This design was run with modified .lib files in place of the original ASAP7 PDK's. Gate delays, capacitances and power were changed (see the excerpt below), so these are not the results of the original ASAP7. The PDK's .lef, .gds and wire RC files are unchanged.

`config.mk`:
```
export PLATFORM = asap7
export DESIGN_NAME = fifo_wr_ctrl
export DESIGN_NICKNAME = d
export VERILOG_FILES = /design/src/rtl/fifo_pkg.sv /design/src/rtl/fifo_gray2bin.sv /design/src/rtl/fifo_wr_ctrl.sv
export SDC_FILE = /design/constraint.sdc
export NUM_CORES = 1
export LEC_CHECK = 0
export BC_NLDM_LIB_FILES = /design/modified/asap7sc7p5t_AO_RVT_FF_nldm_211120.lib /design/modified/asap7sc7p5t_INVBUF_RVT_FF_nldm_220122.lib /design/modified/asap7sc7p5t_OA_RVT_FF_nldm_211120.lib /design/modified/asap7sc7p5t_SIMPLE_RVT_FF_nldm_211120.lib /design/modified/asap7sc7p5t_SEQ_RVT_FF_nldm_220123.lib
export BUFFER_PORTS_ARGS = -buffer_cell BUFx2_ASAP7_75t_R
export CORE_UTILIZATION = 57
export CORNER = BC
export DETAILED_ROUTE_END_ITERATION = 10
export GPL_ROUTABILITY_DRIVEN = 0
export GPL_TIMING_DRIVEN = 0
export PLACE_DENSITY = 0.92
export REMOVE_ABC_BUFFERS = 1
export SLEW_MARGIN = 15
export SYNTH_ARGS = -nofsm -noshare
export SYNTH_HDL_FRONTEND = slang
export SYNTH_SLANG_ARGS = --single-unit
```
`constraint.sdc`:
```
# times in ps, capacitances in fF
create_clock -name clk -period 280 [get_ports clk]
set_clock_uncertainty 15 [all_clocks]
set_input_delay 28 -clock clk [delete_from_list [all_inputs] [get_ports clk]]
set_output_delay 28 -clock clk [all_outputs]
set_load 3 [all_outputs]
```
`src/rtl/fifo_pkg.sv`:
```
// -----------------------------------------------------------------------------
// fifo_pkg
//
// Shared definitions for the asynchronous FIFO's read-side and write-side
// controllers:
//   FIFO_ADDR_WIDTH : default memory address width (depth = 2**width)
//   PTR_MAX_W       : widest pointer the helper functions handle
//   depth_of()      : depth from address width
//   bin2gray()      : binary -> reflected Gray code
//   gray2bin()      : reflected Gray code -> binary
//
// The conversion functions work on a fixed wide vector. Callers zero-extend
// their pointer in and truncate the result back. Leading zeros map to leading
// zeros in both directions, so the low bits are exact for any width up to
// PTR_MAX_W.
// -----------------------------------------------------------------------------
package fifo_pkg;

  localparam int unsigned FIFO_ADDR_WIDTH = 3;
  localparam int unsigned PTR_MAX_W       = 32;

  function automatic int unsigned depth_of(input int unsigned addr_width);
    return 32'd1 << addr_width;
  endfunction

  function automatic logic [PTR_MAX_W-1:0] bin2gray(input logic [PTR_MAX_W-1:0] bin);
    return (bin >> 1) ^ bin;
  endfunction

  // Each Gray-to-binary output bit is the XOR of all Gray bits at or above it.
  // Doubling shifts build that prefix XOR in log2(PTR_MAX_W) steps.
  function automatic logic [PTR_MAX_W-1:0] gray2bin(input logic [PTR_MAX_W-1:0] gray);
    logic [PTR_MAX_W-1:0] bin;
    bin = gray;
    for (int sh = 1; sh < PTR_MAX_W; sh = sh * 2) begin
      bin = bin ^ (bin >> sh);
    end
    return bin;
  endfunction

endpackage : fifo_pkg

```
`src/rtl/fifo_gray2bin.sv`:
```
// -----------------------------------------------------------------------------
// fifo_gray2bin
//
// Parameterised combinational Gray-to-binary converter.
//   width   : code width in bits
//   gray_i  : Gray-coded input
//   bin_o   : binary equivalent
// -----------------------------------------------------------------------------
module fifo_gray2bin
  import fifo_pkg::*;
#(
  parameter int unsigned width = 4
) (
  input  logic [width-1:0] gray_i,
  output logic [width-1:0] bin_o
);

  assign bin_o = width'(gray2bin(PTR_MAX_W'(gray_i)));

endmodule : fifo_gray2bin

```
`src/rtl/fifo_wr_ctrl.sv`:
```
// -----------------------------------------------------------------------------
// fifo_wr_ctrl
//
// Write-domain controller for the asynchronous FIFO. It keeps the binary and
// Gray write pointers and drives the memory write strobe and address. It also
// computes full, the write-side occupancy and, optionally, almost-full. The
// read pointer arrives already synchronised into clk.
//
// Optional feature: define FIFO_ALMOST_FULL_EN to add the almost_full port.
//
// Parameters:
//   addr_width   : memory address bits; depth = 2**addr_width (>= 2)
//   af_margin    : almost_full asserts when level >= depth - af_margin
// Ports:
//   clk          : write-domain clock
//   rst          : asynchronous active-low reset
//   w_inc        : write request this cycle
//   rd_gptr_sync : Gray read pointer, synchronised to clk
//   w_en         : memory write strobe, w_inc & ~full (combinational)
//   w_addr       : memory write address (registered)
//   wr_gptr      : registered Gray write pointer for the read-side synchroniser
//   full         : registered full flag
//   level        : registered occupancy, 0 .. depth
//   almost_full  : registered almost-full flag (FIFO_ALMOST_FULL_EN only)
// -----------------------------------------------------------------------------
module fifo_wr_ctrl
  import fifo_pkg::*;
#(
  parameter int unsigned addr_width = FIFO_ADDR_WIDTH,
  parameter int unsigned af_margin  = 2
) (
  input  logic                  clk,
  input  logic                  rst,
  input  logic                  w_inc,
  input  logic [addr_width:0]   rd_gptr_sync,
  output logic                  w_en,
  output logic [addr_width-1:0] w_addr,
  output logic [addr_width:0]   wr_gptr,
  output logic                  full,
  output logic [addr_width:0]   level
`ifdef FIFO_ALMOST_FULL_EN
  ,
  output logic                  almost_full
`endif
);

  localparam int unsigned P     = addr_width + 1;
  localparam int unsigned DEPTH = depth_of(addr_width);

  // The full pattern is the read pointer with its two top Gray bits inverted.
  localparam logic [P-1:0] FULL_MASK = {2'b11, {(P-2){1'b0}}};

  if (addr_width < 2 || af_margin < 1 || af_margin > DEPTH - 1) begin : g_bad_params
    $error("fifo_wr_ctrl: addr_width must be >= 2 and af_margin in 1..depth-1");
  end

  logic [P-1:0] wbin_q, wbin_d;
  logic [P-1:0] wgray_q, wgray_d;
  logic [P-1:0] level_q, level_d;
  logic         full_q, full_d;
  logic [P-1:0] rbin;
  logic         accept;

  fifo_gray2bin #(
    .width (P)
  ) u_rd_gray2bin (
    .gray_i (rd_gptr_sync),
    .bin_o  (rbin)
  );

  assign accept = w_inc & ~full_q;

  // NOTE: every next-state signal is assigned on every path through this
  // block, so no latches are inferred.
  always_comb begin
    wbin_d  = wbin_q + P'(accept);
    wgray_d = P'(bin2gray(PTR_MAX_W'(wbin_d)));
    // Re-evaluated every cycle, so a read-pointer advance clears full even
    // when no write is requested.
    full_d  = (wgray_d == (rd_gptr_sync ^ FULL_MASK));
    // The read pointer is seen late through the synchroniser, so this value
    // can over-report but never under-report.
    level_d = wbin_d - rbin;
  end

  // NOTE: state is updated with non-blocking assignments so that every
  // register samples the pre-edge values, independent of statement order.
  always_ff @(posedge clk or negedge rst) begin
    if (!rst) begin
      wbin_q  <= '0;
      wgray_q <= '0;
      level_q <= '0;
      full_q  <= 1'b0;
    end else begin
      wbin_q  <= wbin_d;
      wgray_q <= wgray_d;
      level_q <= level_d;
      full_q  <= full_d;
    end
  end

  assign w_en    = accept;
  assign w_addr  = wbin_q[addr_width-1:0];
  assign wr_gptr = wgray_q;
  assign full    = full_q;
  assign level   = level_q;

`ifdef FIFO_ALMOST_FULL_EN
  localparam logic [P-1:0] AF_THRESH = P'(DEPTH - af_margin);

  logic almost_full_q;

  always_ff @(posedge clk or negedge rst) begin
    if (!rst) begin
      almost_full_q <= 1'b0;
    end else begin
      almost_full_q <= (level_d >= AF_THRESH);
    end
  end

  assign almost_full = almost_full_q;
`endif

endmodule : fifo_wr_ctrl
```
`asap7_excerpts/config.mk`:
```
# Some lines of asap7/config.mk
# A value set with ?= is a default, which the design's own settings replace.
export DONT_USE_CELLS          = *x1p*_ASAP7* *xp*_ASAP7*
export DONT_USE_CELLS          += SDF* ICG*
export IO_PLACER_H             ?= M4
export IO_PLACER_V             ?= M5
export MIN_ROUTING_LAYER       ?= M2
export MIN_CLK_ROUTING_LAYER   ?= M4
export MAX_ROUTING_LAYER       ?= M7
```
`asap7_excerpts/tech.lef`:
```
# Some lines of asap7/lef/asap7_tech_1x_201209.lef
LAYER M1
  TYPE ROUTING ;
  DIRECTION VERTICAL ;
  PITCH 0.036 ;
  WIDTH 0.018 ;
END M1
LAYER M2
  TYPE ROUTING ;
  DIRECTION HORIZONTAL ;
  WIDTH 0.018 ;
  PITCH 0.045 0.036 ;
END M2
LAYER M3
  TYPE ROUTING ;
  DIRECTION VERTICAL ;
  PITCH 0.036 ;
  WIDTH 0.018 ;
END M3
LAYER M4
  TYPE ROUTING ;
  DIRECTION HORIZONTAL ;
  PITCH 0.048 ;
  WIDTH 0.024 ;
END M4
LAYER M5
  TYPE ROUTING ;
  DIRECTION VERTICAL ;
  PITCH 0.048 ;
  WIDTH 0.024 ;
END M5
LAYER M6
  TYPE ROUTING ;
  DIRECTION HORIZONTAL ;
  PITCH 0.064 ;
  WIDTH 0.032 ;
END M6
LAYER M7
  TYPE ROUTING ;
  DIRECTION VERTICAL ;
  PITCH 0.064 ;
  WIDTH 0.032 ;
  TYPE ROUTING ;
  DIRECTION VERTICAL ;
END M7
# Some lines of asap7/lef/asap7sc7p5t_28_R_1x_220121a.lef
SITE asap7sc7p5t
  CLASS CORE ;
  SIZE 0.054 BY 0.270 ;
END asap7sc7p5t
```
`asap7_excerpts/setRC.tcl`:
```
# Some lines of asap7/setRC.tcl
# Resistance in kohm and capacitance in fF, per um of wire. Final timing uses extracted values instead.
set_layer_rc -layer M2 -resistance 4.62311E-02 -capacitance 1.84542E-01
set_layer_rc -layer M3 -resistance 3.63251E-02 -capacitance 1.53955E-01
set_layer_rc -layer M4 -resistance 2.03083E-02 -capacitance 1.89434E-01
set_layer_rc -layer M5 -resistance 1.93005E-02 -capacitance 1.71593E-01
set_layer_rc -layer M6 -resistance 1.18619E-02 -capacitance 1.76146E-01
set_layer_rc -layer M7 -resistance 1.25311E-02 -capacitance 1.47030E-01
set_wire_rc -signal -resistance 3.23151E-02 -capacitance 1.73323E-01
set_wire_rc -clock -resistance 5.13971E-02 -capacitance 1.44549E-01
```
`asap7_excerpts/modified/cells.lib`:
```
/* modified .lib (not the original values) */
/* Excerpt of the modified library that the flow read. Cells: for some kinds of gate, the type with
   the most instances after synthesis of run 1. It also covers part of the worst setup path after
   synthesis of run 1. Some of that path's arcs have their delay table, with only the index points
   near the path's slews and loads. Of an arc's conditions, only those that set its delay on the
   path are kept. Further tables are examples, with their first few index points only. Units and
   nominal conditions, the same in each file, are given once. Other cells, attributes and tables are
   omitted. */
/* /design/modified/asap7sc7p5t_AO_RVT_FF_nldm_211120.lib (modified) */
library (asap7sc7p5t_AO_RVT_FF_nldm_211120) {
  delay_model : table_lookup;
  capacitive_load_unit (1,ff);
  leakage_power_unit : "1pW";
  time_unit : "1ps";
  voltage_unit : "1V";
  nom_voltage : 0.77;
  lu_table_template (delay_template_7x7_x1) {
    variable_1 : input_net_transition;
    variable_2 : total_output_net_capacitance;
  }
  cell (AOI211x1_ASAP7_75t_R) {
    area : 0.17496;
    leakage_power () {
      value : 66.2059;
    }
    pin (Y) {
      direction : output;
      function : "(!A1 * !B * !C) + (!A2 * !B * !C)";
      timing () {
        related_pin : "A1";
        timing_sense : negative_unate;
        timing_type : combinational;
        cell_rise (delay_template_7x7_x1) {
          index_1 ("5, 10, 20");
          index_2 ("0.72, 1.44");
          values ( \
            "5.96852, 7.6769", \
            "6.61999, 8.33621", \
            "7.58136, 9.42307" \
          );
        }
      }
    }
    pin (A1) {
      direction : input;
      capacitance : 1.04398;
    }
    pin (A2) {
      direction : input;
      capacitance : 1.13658;
    }
    pin (B) {
      direction : input;
      capacitance : 1.11158;
    }
    pin (C) {
      direction : input;
      capacitance : 1.20804;
    }
  }
}
/* /design/modified/asap7sc7p5t_INVBUF_RVT_FF_nldm_220122.lib (modified) */
library (asap7sc7p5t_INVBUF_RVT_FF_nldm_211120) {
  lu_table_template (delay_template_7x7_x1) {
    variable_1 : input_net_transition;
    variable_2 : total_output_net_capacitance;
  }
  power_lut_template (power_template_7x7_x1) {
    variable_1 : input_transition_time;
    variable_2 : total_output_net_capacitance;
  }
  cell (BUFx6f_ASAP7_75t_R) {
    area : 0.1458;
    leakage_power () {
      value : 300.07;
    }
    pin (Y) {
      direction : output;
      function : "A";
      timing () {
        related_pin : "A";
        timing_sense : positive_unate;
        timing_type : combinational;
        cell_fall (delay_template_7x7_x1) {
          index_1 ("5, 10");
          index_2 ("2.88, 5.76, 11.52");
          values ( \
            "6.6474, 7.57701, 9.13921", \
            "7.61811, 8.54094, 10.1146" \
          );
        }
      }
    }
    pin (A) {
      direction : input;
      capacitance : 1.37315;
    }
  }
  cell (INVx1_ASAP7_75t_R) {
    area : 0.04374;
    leakage_power () {
      value : 36.5301;
    }
    pin (Y) {
      direction : output;
      function : "!A";
      timing () {
        related_pin : "A";
        timing_sense : negative_unate;
        timing_type : combinational;
        cell_fall (delay_template_7x7_x1) {
          index_1 ("10, 20");
          index_2 ("1.44, 2.88, 5.76");
          values ( \
            "6.0319, 8.64097, 13.6607", \
            "7.72175, 10.9128, 16.1494" \
          );
        }
      }
      internal_power () {
        related_pin : "A";
        rise_power (power_template_7x7_x1) {
          index_1 ("5, 10, 20");
          index_2 ("0.72, 1.44, 2.88");
          values ( \
            "0.10928, 0.112548, 0.11523", \
            "0.105218, 0.107185, 0.109175", \
            "0.106637, 0.107405, 0.108046" \
          );
        }
      }
    }
    pin (A) {
      direction : input;
      capacitance : 0.560647;
    }
  }
}
/* /design/modified/asap7sc7p5t_OA_RVT_FF_nldm_211120.lib (modified) */
library (asap7sc7p5t_OA_RVT_FF_nldm_211120) {
  lu_table_template (delay_template_7x7_x1) {
    variable_1 : input_net_transition;
    variable_2 : total_output_net_capacitance;
  }
  cell (OAI21x1_ASAP7_75t_R) {
    area : 0.11664;
    leakage_power () {
      value : 122.71;
    }
    pin (Y) {
      direction : output;
      function : "(!A1 * !A2) + (!B)";
      timing () {
        related_pin : "A1";
        timing_sense : negative_unate;
        timing_type : combinational;
        cell_rise (delay_template_7x7_x1) {
          index_1 ("5, 10");
          index_2 ("0.72, 1.44, 2.88");
          values ( \
            "4.95567, 6.20103, 8.61055", \
            "5.93419, 7.16001, 9.57691" \
          );
        }
      }
    }
    pin (A1) {
      direction : input;
      capacitance : 1.30117;
    }
    pin (A2) {
      direction : input;
      capacitance : 1.13287;
    }
    pin (B) {
      direction : input;
      capacitance : 1.44783;
    }
  }
}
/* /design/modified/asap7sc7p5t_SIMPLE_RVT_FF_nldm_211120.lib (modified) */
library (asap7sc7p5t_SIMPLE_RVT_FF_nldm_250407) {
  lu_table_template (delay_template_7x7) {
    variable_1 : input_net_transition;
    variable_2 : total_output_net_capacitance;
  }
  power_lut_template (power_template_7x7) {
    variable_1 : input_transition_time;
    variable_2 : total_output_net_capacitance;
  }
  cell (AND2x2_ASAP7_75t_R) {
    area : 0.08748;
    cell_leakage_power : 103.27;
    leakage_power () {
      value : 103.27;
    }
    pin (Y) {
      direction : output;
      function : "(A * B)";
      timing () {
        related_pin : "A";
        timing_sense : positive_unate;
        timing_type : combinational;
        cell_rise (delay_template_7x7) {
          index_1 ("5, 10, 20");
          index_2 ("1.44, 2.88");
          values ( \
            "10.9948, 12.8775", \
            "11.7287, 13.6096", \
            "13.0384, 14.9293" \
          );
        }
      }
    }
    pin (A) {
      direction : input;
      capacitance : 0.678632;
    }
    pin (B) {
      direction : input;
      capacitance : 0.692413;
    }
  }
  cell (FAx1_ASAP7_75t_R) {
    area : 0.20412;
    cell_leakage_power : 180.333;
    leakage_power () {
      value : 180.333;
    }
    pin (CON) {
      direction : output;
      function : "(!A * !B) + (!A * !CI) + (!B * !CI)";
      timing () {
        related_pin : "CI";
        timing_sense : negative_unate;
        timing_type : combinational;
        when : "(!A * B)";
        cell_rise (delay_template_7x7) {
          index_1 ("5, 10, 20");
          index_2 ("0.72, 1.44");
          values ( \
            "10.3756, 13.3649", \
            "11.4732, 14.4818", \
            "13.8461, 16.8412" \
          );
        }
      }
    }
    pin (SN) {
      direction : output;
      function : "(A * B * !CI) + (A * !B * CI) + (!A * B * CI) + (!A * !B * !CI)";
    }
    pin (A) {
      direction : input;
      capacitance : 2.28847;
    }
    pin (B) {
      direction : input;
      capacitance : 2.51102;
    }
    pin (CI) {
      direction : input;
      capacitance : 1.84944;
    }
  }
  cell (NAND2x2_ASAP7_75t_R) {
    area : 0.1458;
    cell_leakage_power : 185.48;
    leakage_power () {
      value : 185.48;
    }
    pin (Y) {
      direction : output;
      function : "(!A) + (!B)";
      timing () {
        related_pin : "A";
        timing_sense : negative_unate;
        timing_type : combinational;
        cell_rise (delay_template_7x7) {
          index_1 ("5, 10");
          index_2 ("1.44, 2.88");
          values ( \
            "5.46858, 6.90111", \
            "6.63752, 8.07873" \
          );
        }
      }
    }
    pin (A) {
      direction : input;
      capacitance : 2.45594;
    }
    pin (B) {
      direction : input;
      capacitance : 2.59946;
    }
  }
  cell (NOR2x2_ASAP7_75t_R) {
    area : 0.1458;
    cell_leakage_power : 192.671;
    leakage_power () {
      value : 192.671;
    }
    pin (Y) {
      direction : output;
      function : "(!A * !B)";
      timing () {
        related_pin : "B";
        timing_sense : negative_unate;
        timing_type : combinational;
        cell_fall (delay_template_7x7) {
          index_1 ("10, 20");
          index_2 ("1.44, 2.88, 5.76");
          values ( \
            "7.06292, 9.003, 12.4576", \
            "8.75629, 11.3219, 15.4319" \
          );
        }
      }
    }
    pin (A) {
      direction : input;
      capacitance : 2.04506;
    }
    pin (B) {
      direction : input;
      capacitance : 2.15978;
    }
  }
  cell (OR2x2_ASAP7_75t_R) {
    area : 0.08748;
    cell_leakage_power : 171.946;
    leakage_power () {
      value : 171.946;
    }
    pin (Y) {
      direction : output;
      function : "(A) + (B)";
      timing () {
        related_pin : "A";
        timing_sense : positive_unate;
        timing_type : combinational;
        cell_rise (delay_template_7x7) {
          index_1 ("5, 10");
          index_2 ("1.44, 2.88");
          values ( \
            "12.1411, 14.1431", \
            "13.4677, 15.4646" \
          );
        }
      }
    }
    pin (A) {
      direction : input;
      capacitance : 0.591343;
    }
    pin (B) {
      direction : input;
      capacitance : 0.589203;
    }
  }
  cell (TIEHIx1_ASAP7_75t_R) {
    area : 0.04374;
    cell_leakage_power : 0.89944;
    leakage_power () {
      value : 0.89944;
    }
    pin (H) {
      direction : output;
      function : "1";
    }
  }
  cell (XNOR2x1_ASAP7_75t_R) {
    area : 0.17496;
    pin (Y) {
      direction : output;
      function : "(A * B) + (!A * !B)";
      timing () {
        related_pin : "B";
        timing_sense : positive_unate;
        timing_type : combinational;
        when : "A";
        cell_rise (delay_template_7x7) {
          index_1 ("5, 10");
          index_2 ("2.88, 5.76");
          values ( \
            "11.6628, 14.3962", \
            "12.2546, 14.9995" \
          );
        }
      }
    }
    pin (A) {
      direction : input;
      capacitance : 1.39541;
    }
    pin (B) {
      direction : input;
      capacitance : 1.41037;
    }
  }
  cell (XNOR2x2_ASAP7_75t_R) {
    area : 0.16038;
    cell_leakage_power : 208.393;
    leakage_power () {
      value : 208.393;
    }
    pin (Y) {
      direction : output;
      function : "(A * B) + (!A * !B)";
      timing () {
        related_pin : "B";
        timing_sense : non_unate;
        timing_type : combinational;
        cell_rise (delay_template_7x7) {
          index_1 ("5, 10");
          index_2 ("1.44, 2.88");
          values ( \
            "12.9795, 14.4342", \
            "13.9187, 15.369" \
          );
        }
      }
      internal_power () {
        related_pin : "B";
        rise_power (power_template_7x7) {
          index_1 ("5, 10");
          index_2 ("1.44, 2.88");
          values ( \
            "1.14032, 1.15832", \
            "1.12943, 1.14635" \
          );
        }
      }
    }
    pin (A) {
      direction : input;
      capacitance : 0.898259;
    }
    pin (B) {
      direction : input;
      capacitance : 0.841902;
    }
  }
  cell (XOR2x2_ASAP7_75t_R) {
    area : 0.16038;
    pin (Y) {
      direction : output;
      function : "(A * !B) + (!A * B)";
      timing () {
        related_pin : "B";
        timing_sense : non_unate;
        timing_type : combinational;
        cell_rise (delay_template_7x7) {
          index_1 ("5, 10, 20, 40, 80");
          index_2 ("1.44, 2.88, 5.76");
          values ( \
            "15.204, 16.8797, 19.7471", \
            "16.2509, 17.9314, 20.7916", \
            "18.1455, 19.8244, 22.6861", \
            "20.9799, 22.6514, 25.5094", \
            "25.1117, 26.7855, 29.6489" \
          );
        }
      }
    }
    pin (A) {
      direction : input;
      capacitance : 0.826536;
    }
    pin (B) {
      direction : input;
      capacitance : 0.897844;
    }
  }
}
/* /design/modified/asap7sc7p5t_SEQ_RVT_FF_nldm_220123.lib (modified) */
library (asap7sc7p5t_SEQ_RVT_FF_nldm_220123) {
  lu_table_template (delay_template_7x7) {
    variable_1 : input_net_transition;
    variable_2 : total_output_net_capacitance;
  }
  power_lut_template (passive_power_template_7x1) {
    variable_1 : input_transition_time;
  }
  cell (DFFASRHQNx1_ASAP7_75t_R) {
    area : 0.37908;
    leakage_power () {
      value : 375.622;
    }
    pin (QN) {
      direction : output;
      function : "IQN";
      timing () {
        related_pin : "CLK";
        timing_sense : non_unate;
        timing_type : rising_edge;
        cell_rise (delay_template_7x7) {
          index_1 ("5, 10");
          index_2 ("0.72, 1.44, 2.88");
          values ( \
            "28.8162, 31.5711, 36.1182", \
            "29.998, 32.7608, 37.3101" \
          );
        }
      }
    }
    pin (CLK) {
      direction : input;
      capacitance : 0.4629;
      internal_power () {
        when : "(!D * !RESETN * !SETN * !QN)";
        rise_power (passive_power_template_7x1) {
          index_1 ("5, 10");
          values ( \
            "0.3345, 0.32966" \
          );
        }
      }
    }
    pin (D) {
      direction : input;
      capacitance : 0.573555;
    }
    pin (RESETN) {
      direction : input;
      capacitance : 0.738676;
    }
    pin (SETN) {
      direction : input;
      capacitance : 1.0713;
    }
    ff (IQN,IQNN) {
      clear : "!SETN";
      clocked_on : "CLK";
      next_state : "!D";
      preset : "!RESETN";
    }
  }
}
```
The following results are with the modified .lib, not the original.
* Cells and area after synthesis of run 1, for the excerpt's cell types
** Instances and area
- INVx1 :: count 14, area 0.612 µm²
- DFFASRHQNx1 :: count 12, area 4.549 µm²
- XNOR2x2 :: count 7, area 1.123 µm²
- XNOR2x1 :: count 5, area 0.875 µm²
- XOR2x2 :: count 3, area 0.481 µm²
- AND2x2 :: count 3, area 0.262 µm²
- FAx1 :: count 2, area 0.408 µm²
- NOR2x2 :: count 2, area 0.292 µm²
- AOI211x1 :: count 1, area 0.175 µm²
- BUFx6f :: count 1, area 0.146 µm²
- NAND2x2 :: count 1, area 0.146 µm²
- OAI21x1 :: count 1, area 0.117 µm²
- OR2x2 :: count 1, area 0.087 µm²
- TIEHIx1 :: count 1, area 0.044 µm²
- types not in the excerpt (11) :: count 15, area 1.473 µm²
- total :: count 69, area 10.789 µm²

* Worst setup path after synthesis of run 1, arc by arc
OpenSTA, ideal clock, no wires.
** Start of the path
- Kind :: input to register
- Input arrival :: 28.0 ps
** Arcs
- BUFx6f :: pins A->Y, edge in and out fall->fall, input transition 0.0 ps, fanout 8, output load 6.89 fF, cell delay 6.9 ps
- XOR2x2 :: pins B->Y, edge in and out fall->rise, input transition 5.3 ps, fanout 2, output load 3.41 fF, cell delay 17.5 ps
- XOR2x2 :: pins B->Y, edge in and out rise->rise, input transition 9.4 ps, fanout 2, output load 3.25 fF, cell delay 18.2 ps
- XNOR2x1 :: pins B->Y, edge in and out rise->rise, input transition 9.1 ps, fanout 2, output load 3.56 fF, cell delay 12.8 ps
- NOR2x2 :: pins B->Y, edge in and out rise->fall, input transition 16.7 ps, fanout 1, output load 2.51 fF, cell delay 10.0 ps
- FAx1 :: pins B->CON, edge in and out fall->rise, input transition 11.1 ps, fanout 1, output load 0.56 fF, cell delay 12.2 ps
- INVx1 :: pins A->Y, edge in and out rise->fall, input transition 18.1 ps, fanout 1, output load 1.85 fF, cell delay 8.3 ps
- FAx1 :: pins CI->CON, edge in and out fall->rise, input transition 10.2 ps, fanout 1, output load 0.90 fF, cell delay 12.3 ps
- XOR2x2 :: pins B->Y, edge in and out rise->rise, input transition 20.9 ps, fanout 1, output load 0.84 fF, cell delay 17.6 ps
- XNOR2x2 :: pins B->Y, edge in and out rise->rise, input transition 4.7 ps, fanout 1, output load 0.57 fF, cell delay 12.1 ps
** End of the path
- Arrival :: 155.6 ps
- Data required time :: 253.7 ps
- Slack :: 98.1 ps

The following results are with the modified .lib, not the original.
==> results of run 1 <==
cells by family after synthesis:
logic type      Yosys count
buf+inv                  18
simple gates             16
xor+xnor                 15
flops                    12
compound gates            5
fa+ha+maj                 2
other cells               1
synth_stat cells, drive strengths merged:
library cell	count	area [um^2]
AO21	1	0.0875
NAND2	2	0.233
OR2	1	0.0875
AND3	3	0.262
AOI211	1	0.175
OAI21	1	0.117
OA21	1	0.102
FA	2	0.408
XNOR2	12	2.00
INV	17	0.846
AND2	4	0.408
AO221	1	0.146
AND5	1	0.117
BUF	1	0.146
NOR2	4	0.467
DFFASRHQN	12	4.55
AND4	1	0.117
TIEHI	1	0.0437
XOR2	3	0.481
per-layer routing:
layer	global-route usage, %	part of all wire, %
M3	11.1	51
M5	3.90	6.7
M6	0	0
M7	0	0
M4	2.06	9.8
M2	12.1	32
layout by cell type, fill, tap and decap left out, drive strengths merged, types with 2 or more instances in the layout:
| master | n |
|---|---|
| DFFASRHQN | 12 |
| AND2 | 4 |
| INV | 17 |
| NOR2 | 4 |
| NAND2 | 2 |
| FA | 2 |
| BUF | 25 |
| TIEHI | 12 |
| XOR2 | 3 |
| XNOR2 | 12 |
| AND3 | 3 |
critical path, stage by stage (launching register included):
cell and delay [ps]:
DFFASRHQNx1 44, NOR2x2 18, AND2x4 14, NOR2x1 9, INVx1 8, FAx1 12, INVx1 9, FAx1 13
XOR2x2 18, XNOR2x2 12
final timing paths:
check,cells past startpoint,slack [ps],endpoint
min in group clk,3,6,level[0]
min,3,5,wbin_q[3]
max,9,97,level[3]
max in group asynchronous,3,236,level[3]
min reg2reg,2,32,wbin_q[1]
max reg2reg,9,97,level[3]
metrics by stage:
step | std cells | cell area (um^2) | worst slack [ps]
3_5_place_dp | 128 | 13.4 | 86.6
5_1_grt | 134 | 13.9 | 90.4
4_1_cts | 134 | 13.9 | 96.3
6_report | 134 | 13.9 | 96.5
3_3_place_gp | 128 | 13.4 | 88.4
2_1_floorplan | 79 | 11.1 | 106
state kept, by name, summed over array words and instances (netlist names):
signal   count
wbin_q       4
level        4
wr_gptr      3
full         1
cell type report:
cell class	instances	area [um^2]	share of cell area [%]
clock buffers	4	0.394	2.83
repair buffers	21	1.53	11.0
well taps	30	0.875	6.28
tie cells	12	0.525	3.77
flip-flops and latches	12	4.55	32.7
multi-input cells	38	5.21	37.4
inverters	17	0.846	6.07
power by group:
group / leakage [nW] / switching, mW / internal, mW
registers: 2.79 / 0.0281 / 0.123
logic: 7.35 / 0.154 / 0.142
clock network: 0.325 / 0.0216 / 0.0323
total: 10.5 / 0.203 / 0.298
what timing repair did:
| item | 4_1_cts | 5_1_grt |
|---|---|---|
| hold endpoints to repair | 12 | 0 |
| setup buffers | 0 | 0 |
| hold buffers | 2 | 0 |
==> flow_summary.json, run 1 <==
{
  "outcome": "finished clean",
  "cts.reportedPaths.clkPinSlew_ps": 9,
  "row_count": 15,
  "totalWireLength_um": 164,
  "synth-xor-area-share_pct": 23.0,
  "wl_m3_um": 83,
  "synth_adder_area_share_pct": 3.78,
  "synthToLayoutAreaGrowth_pct": 29.1,
  "power.density_cell_area_nw_per_um2": 36000,
  "power.leakage_nw": 10.5,
  "avgSynthCellArea_um2": 0.156,
  "dr.first_iter.drc_count": 20,
  "detailroute.via_count": 673,
  "tightest_slew_ps": 34.9,
  "post-route-period-util_pct": 65.5,
  "clkSinkCount": 12,
  "finish.utilization_pct": 79.6,
  "syn_inst": 69,
  "placement.io_buffers": 19,
  "setup_viol": 0,
  "overall_global_routing_resource_usage_pct": 5.88,
  "detail_route.wl_per_cell_um": 1.22,
  "clock_tree.root_cell": "BUFx2",
  "clock_latency_ps": 17,
  "wirelength_m2_um": 53,
  "totalPowerFinal_mw": 0.501,
  "die_area_um2": 40.3,
  "clock_path_buffers": 2,
  "detailedPlacementHpwl_um": 131,
  "end_kind": "flip-flop",
  "layout.nets": 114,
  "post_synthesis_cell_type_count": 25,
  "vias_in_the_first_global_route": 680,
  "slew_margin_rel_pct": 89.1,
  "post_drt_via_cell_ratio": 5.02,
  "m4_wirelength_um": 16,
  "antennaDiodeCount": 0,
  "maximum_number_of_pins_on_one_net_before_global_route_repair": 13,
  "initial_core_util_pct": 61.7,
  "cp-start-kind": "flip-flop",
  "cts_tree": "done",
  "post_cts_resized": 0,
  "chipWidth_um": 6.35,
  "grt_setup_unrepaired": "no",
  "critical_path_class": "reg -> reg",
  "first_pass_grt_wire_length_um": 294,
  "synth_compound_gate_area_share_pct": 5.81,
  "worst-endpoint-arrival_ps": 175,
  "yosys_warnings": 1,
  "synth.ff_latch_count": 12,
  "grt_overflow_total": 0,
  "critical_path_peak_fanout": 5,
  "final.min_clock_period_ps": 183,
  "drtAntennaViolNets": 0,
  "worstHoldPathType": "in -> async",
  "final_layout_size_suffix_gt1_share_pct": 46.2,
  "main_combinational_cell_family_by_area_after_synthesis": "XOR/XNOR gates",
  "drt_pass1_iterations": 2,
  "fill_cells": 78,
  "fin_setup_tns_ps": 0,
  "ir_drop_v": 0.00948,
  "required_ps": 271,
  "synth.cell_area_um2": 10.8,
  "timing.max_cap.violations": 0,
  "maxClockFrequency_ghz": 5.45,
  "ys_seq_area_share_pct": 42.2,
  "crit_path_start": "wbin_q[0]",
  "drc": 0,
  "die_height_um": 6.35,
  "whs_ps": 4.74,
  "synth_simple_gate_area_share_pct": 15.7,
  "cts_made_buffers": 3,
  "core-area_um2": 17.5,
  "final_hold_viol_count": 0,
  "cts_max_level": 1,
  "slew_viol_final": 0,
  "r2r_start": "wbin_q[0]",
  "io_pins": 20
}
(Power assumes the default switching activity.)
==> run 2: changes to the inputs <==
- CORE_UTILIZATION: 57 -> 53
- PLACE_DENSITY: 0.92 -> 0.87
- clock period: 280 -> 180 ps (I/O delays scaled with it)
The following results are with the modified .lib, not the original.
==> flow_summary.json, run 2 (synthesis gave the netlist of run 1 again) <==
{
  "chipWidth_um": 6.51,
  "drtAntennaViolNets": 0,
  "cellInternalPower_mw": 0.470,
  "p_comb_share_pct": 60.1,
  "ff2ff_path_depth": 9,
  "fin_setup_tns_ps": 0,
  "register_area_um2": 4.55,
  "post_cts_resized": 0,
  "row_count": 16,
  "placed_cell_area_um2": 13.4,
  "totalWireLength_um": 167,
  "worst-path-buf-inv": 2,
  "min_delay_path_depth": 3,
  "final.min_clock_period_ps": 176,
  "tightest_slew_ps": 35.0,
  "detailroute.via_count": 681,
  "power.leakage_nw": 10.7,
  "timing.max_cap.violations": 0,
  "clock_path_buffers": 2,
  "final_common_cell": "BUFx2",
  "required_ps": 171,
  "min_from": "rd_gptr_sync[2]",
  "setup_viol": 0,
  "drt_pass1_iterations": 2,
  "grt_busiest_layer": "M2",
  "final_cells": 141,
  "fill_cells": 94,
  "power.share.clock_pct": 10.7,
  "synthToLayoutAreaGrowth_pct": 33.1,
  "seq_power_share_pct": 29.2,
  "die_area_um2": 42.4,
  "grt_setup_unrepaired": "no",
  "final_design_area_no_fill_um2": 14.4,
  "cts_tree": "done",
  "layout_common_cells": "28 x BUFx2, 14 x INVx1, 12 x DFFASRHQNx1, 12 x TIEHIx1, 7 x XNOR2x2",
  "r2r_setup_slack_ps": 4,
  "end_kind": "flip-flop",
  "grt_overflow_total": 0,
  "cp-start-kind": "flip-flop",
  "finish.utilization_pct": 74.2,
  "detailedPlacementHpwl_um": 126,
  "outcome": "finished clean",
  "cts_made_buffers": 3,
  "cts.reportedPaths.clkPinSlew_ps": 10,
  "critPathMaxStageDelay_ps": 39,
  "core-area_um2": 19.4,
  "worstHoldPathType": "in -> reg",
  "die_height_um": 6.51,
  "slew_viol_final": 0,
  "cts_max_level": 1,
  "post-place-cells": 130,
  "power_switching_mw": 0.320,
  "slew_margin_rel_pct": 89.1,
  "reg2reg_to": "level[3]",
  "layout.nets": 119,
  "first_pass_grt_wire_length_um": 296,
  "final_layout_size_suffix_gt1_share_pct": 48.6,
  "ir_drop_v": 0.0167,
  "vias_in_the_first_global_route": 690,
  "antennaDiodeCount": 0,
  "switching_share_pct": 40.5,
  "final_hold_viol_count": 0,
  "critical_path_class": "reg -> reg",
  "post_drt_via_cell_ratio": 4.83,
  "cell_at_the_slowest_stage_of_the_critical_path": "DFFASRHQNx1",
  "critical_path_peak_fanout": 5,
  "initial_core_util_pct": 55.7,
  "worst-endpoint-arrival_ps": 167,
  "global_route.usage.m4_pct": 2.00,
  "gr-usage-m3_pct": 10.8,
  "maxClockFrequency_ghz": 5.67,
  "clock_tree.root_cell": "BUFx2",
  "r2r_start": "wbin_q[1]",
  "power.density_cell_area_nw_per_um2": 55000,
  "detail_route.wl_per_cell_um": 1.18,
  "totalPowerFinal_mw": 0.790,
  "maximum_number_of_pins_on_one_net_before_global_route_repair": 13,
  "critPathTopFamily": "simple AND/OR/NAND/NOR gates",
  "dr.first_iter.drc_count": 11,
  "hold_end": "full",
  "drc": 0,
  "placement.io_buffers": 19,
  "m2_usage_pct": 11.8,
  "ordered_list_of_cells_on_the_worst_path": "NOR2x2 > AND2x4 > NOR2x1 > INVx1 > FAx1 > INVx1 > FAx1 > XOR2x2 > XNOR2x2",
  "multi_input_area_um2": 5.21,
  "post-route-period-util_pct": 98.0,
  "clock_latency_ps": 17,
  "overall_global_routing_resource_usage_pct": 5.80,
  "io_pins": 20,
  "clkSinkCount": 12
}
## run 2: cell types whose count changed in the layout (fill, tap and decap cells not counted)
cell,before,now
BUFx3,0,1
BUFx2,24,28
## run 2: what timing repair did
| item | 4_1_cts | 5_1_grt |
|---|---|---|
| endpoints found under the hold margin | 14 | 2 |
| pin swaps | 0 | 1 |
| setup buffers | 1 | 0 |
| hold buffers | 5 | 1 |
| setup endpoints to repair | 1 | 1 |
## run 2: metal layers
| metal | wire, um | vias up |
|---|---|---|
| M5 | 14 | 0 |
| M7 | 0 | - |
| M2 | 56 | 365 |
| M1 | - | 260 |
| M4 | 15 | 17 |
| M3 | 81 | 39 |
| M6 | 0 | 0 |
## run 2: area by class of cell
class / count / share of cell area, %
Sequential cell: 12 / 31.7
Clock buffer: 4 / 2.74
Multi-Input combinational cell: 38 / 36.2
Tie cell: 12 / 3.65
Tap cell: 32 / 6.50
Timing Repair Buffer: 26 / 13.3
Inverter: 17 / 5.89
## run 2: through the flow
stage / hold slack (ps) / worst slack, ps
floorplan: -10.2 / 7.57
detailed placement: 6.03 / -3.29
finish: 1.87 / 3.64
global placement: 5.63 / -2.02
global route: 1.16 / 0.00411
CTS: 0.467 / 4.36
## run 2: power groups by stage
stage / Clock, mW / Combinational, mW / Sequential, mW
finish: 0.0842 / 0.475 / 0.231
global route: 0.0887 / 0.496 / 0.234
CTS: 0.0837 / 0.478 / 0.231
detailed placement: 0 / 0.460 / 0.236
global placement: 0 / 0.455 / 0.235
floorplan: 0 / 0.367 / 0.233
## run 2: worst max path at each step
stage / start / to / slack [ps] / cells after the start
after global routing: wbin_q[1] / level[3] / 0.004 / 9
after CTS: wbin_q[1] / level[3] / 4 / 9
final: wbin_q[1] / level[3] / 4 / 9
after global placement: rd_gptr_sync[3] / level[3] / -2 / 10
after detailed placement: rd_gptr_sync[3] / level[3] / -3 / 10
after floorplan: wbin_q[0] / level[3] / 8 / 9
## run 2: worst register-to-register path: cells and delay by family (launching register included)
family | cells | stage delay [ps]
xor gates and xnor gates | 2 | 30
adders and majority gates | 2 | 26
buffers and inverters | 2 | 17
DFF | 1 | 39
and+or+nand+nor | 3 | 39
==> run 3: changes to the inputs <==
- CORE_UTILIZATION: 53 -> 52
- PLACE_DENSITY: 0.87 -> 0.86
- SYNTH_HIERARCHICAL: not set -> 1
- SYNTH_MINIMUM_KEEP_SIZE: not set -> 0
The following results are with the modified .lib, not the original.
==> flow_summary.json, run 3 <==
{
  "critical_path_class": "reg -> reg",
  "final.min_clock_period_ps": 174,
  "placement.io_buffers": 19,
  "synth.top_cell.area_share_pct": 45.1,
  "synth.area.top_cells": "DFFASRHQNx1 45%, XNOR2x2 16%, INVx1 6.9%, FAx1 4.0%, XNOR2x1 3.5%",
  "post_synthesis_cell_type_count": 22,
  "avgSynthCellArea_um2": 0.155,
  "drt_pass1_iterations": 2,
  "detailedPlacementHpwl_um": 119,
  "whs_ps": 1.31,
  "syn_inst": 65,
  "worst-endpoint-arrival_ps": 164,
  "multi_input_area_um2": 4.55,
  "initial_core_util_pct": 53.4,
  "cts_max_level": 1,
  "drtAntennaViolNets": 0,
  "slew_margin_rel_pct": 89.4,
  "cts_tree": "done",
  "end_kind": "flip-flop",
  "tightest_slew_ps": 34.0,
  "row_count": 16,
  "synthMostInstantiatedCell": "INVx1",
  "critical_path_peak_fanout": 3,
  "ordered_list_of_cells_on_the_worst_path": "NOR2x2 > AND2x2 > NOR2x1 > INVx1 > FAx1 > FAx1 > XNOR2x2 > XNOR2x2",
  "die_height_um": 6.40,
  "post_drt_via_cell_ratio": 4.74,
  "first_pass_grt_wire_length_um": 243,
  "setup_viol": 0,
  "power.leakage_nw": 10.5,
  "core-area_um2": 18.9,
  "maxClockFrequency_ghz": 5.76,
  "maximum_number_of_pins_on_one_net_before_global_route_repair": 13,
  "final_hold_viol_count": 0,
  "totalPowerFinal_mw": 0.747,
  "grt_overflow_total": 0,
  "die_area_um2": 41.0,
  "final_design_area_no_fill_um2": 13.8,
  "p_comb_share_pct": 60.4,
  "io_pins": 20,
  "synth.ff_latch_count": 12,
  "chipWidth_um": 6.40,
  "final_cells": 137,
  "totalWireLength_um": 143,
  "critPathMaxStageDelay_ps": 38,
  "cts.reportedPaths.clkPinSlew_ps": 9,
  "cts_made_buffers": 3,
  "register_area_um2": 4.55,
  "post-route-period-util_pct": 96.4,
  "cellInternalPower_mw": 0.463,
  "ys_async_sr_fraction_pct": 100,
  "yosys_warnings": 33,
  "synth-main-ff-cell": "DFFASRHQNx1",
  "power.density_cell_area_nw_per_um2": 54300,
  "required_ps": 171,
  "detail_route.wl_per_cell_um": 1.04,
  "final_layout_size_suffix_gt1_share_pct": 49.5,
  "ys_seq_area_share_pct": 45.1,
  "synth.cell_area_um2": 10.1,
  "slew_viol_final": 0,
  "placed_cell_area_um2": 12.8,
  "timing.max_cap.violations": 0,
  "grt_setup_unrepaired": "no",
  "ir_drop_v": 0.0143,
  "synth_area_leader_cell": "DFFASRHQNx1",
  "worstHoldPathType": "in -> async",
  "cp-start-kind": "flip-flop",
  "clock_path_buffers": 2,
  "seq_power_share_pct": 28.7,
  "outcome": "finished clean",
  "overall_global_routing_resource_usage_pct": 4.75,
  "cell_at_the_slowest_stage_of_the_critical_path": "DFFASRHQNx1",
  "clkSinkCount": 12,
  "clock_latency_ps": 16,
  "clock_tree.root_cell": "BUFx2",
  "power.share.clock_pct": 10.9,
  "power_switching_mw": 0.284,
  "critPathTopFamily": "flip-flops",
  "worst-path-buf-inv": 1,
  "dr.first_iter.drc_count": 4,
  "post_synth_most_frequent_cells": "16 x INVx1, 12 x DFFASRHQNx1, 10 x XNOR2x2",
  "final_common_cell": "BUFx2",
  "layout_common_cells": "26 x BUFx2, 16 x INVx1, 12 x DFFASRHQNx1, 12 x TIEHIx1, 10 x XNOR2x2",
  "detailroute.via_count": 649,
  "vias_in_the_first_global_route": 624,
  "layout.nets": 115,
  "fill_cells": 88,
  "switching_share_pct": 38.1,
  "drc": 0,
  "antennaDiodeCount": 0,
  "post-place-cells": 126,
  "synthToLayoutAreaGrowth_pct": 36.4
}
-- run 3: cell count changes after synthesis, moves of 2 or more --
cell / delta
XNOR2x1: -3
INVx1: +2
XOR2x2: -2
XOR2x1: +2
OA211x2: +2
XNOR2x2: +3
-- run 3: logic make-up after synthesis --
| group | count (synthesis) | synth area share, % |
|---|---|---|
| buffers and inverters | 19 | 9.39 |
| xor gates and xnor gates | 15 | 24.4 |
| and+or+nand+nor | 12 | 12.1 |
| DFF | 12 | 45.1 |
| AOI/OAI and AO/OA | 4 | 4.48 |
| adders and majority gates | 2 | 4.05 |
| other | 1 | 0.434 |
-- run 3: final cells by class --
cell class | instances | area share, %
clock buffers | 4 | 2.86
repair buffers | 26 | 14.1
inverters | 18 | 6.36
flip-flops and latches | 12 | 33.1
tie cells | 12 | 3.81
multi-input cells | 33 | 33.1
well taps | 32 | 6.78
-- run 3: final timing paths --
kind	from	end	slack [ps]	cells past startpoint
setup / recovery	wbin_q[0]	level[3]	6	8
hold / removal	rst	wr_gptr[0]	1	4
setup reg to reg	wbin_q[0]	level[3]	6	8
hold reg to reg	wbin_q[3]	wbin_q[3]	22	1
max in group asynchronous	rst	wbin_q[2]	139	4
min in group clk	rd_gptr_sync[1]	level[1]	2	3
-- run 3: timing repair --
item,in CTS,in global routing
pin swaps,0,0
setup buffers,1,2
setup endpoints to repair,1,1
endpoints found under the hold margin,13,0
hold buffers,4,0
resized for setup,0,0
-- run 3: stage by stage --
stage	setup WS, ps	setup TNS, ps	util (%)
after floorplan	5.95	0	-
after global placement	0.137	0	67.8
after detailed placement	-1.23	-1.23	67.8
after CTS	4.55	0	71.9
after global routing	0.175	0	72.8
final	6.48	0	72.8
-- run 3: routing by layer --
metal  routed length (um)  GRT usage [%]
M2                     48           9.12
M3                     70           8.95
M4                     12           1.43
M5                     11           4.08
M6                      0              0
M7                      0              0
-- run 3: power by group through the flow --
stage                     logic [mW]  clock network, mW  registers [mW]
after floorplan                0.335                  0           0.220
after global placement         0.420                  0           0.222
after detailed placement       0.424                  0           0.224
after CTS                      0.438             0.0815           0.218
after global routing           0.472             0.0839           0.216
final                          0.451             0.0815           0.214
-- run 3: worst reg2reg max path, stage by stage, from the launching register on --
cell and delay (ps):
DFFASRHQNx1 38, NOR2x2 13, AND2x2 15, NOR2x1 9, INVx1 9, FAx1 17
FAx1 17, XNOR2x2 17, XNOR2x2 12
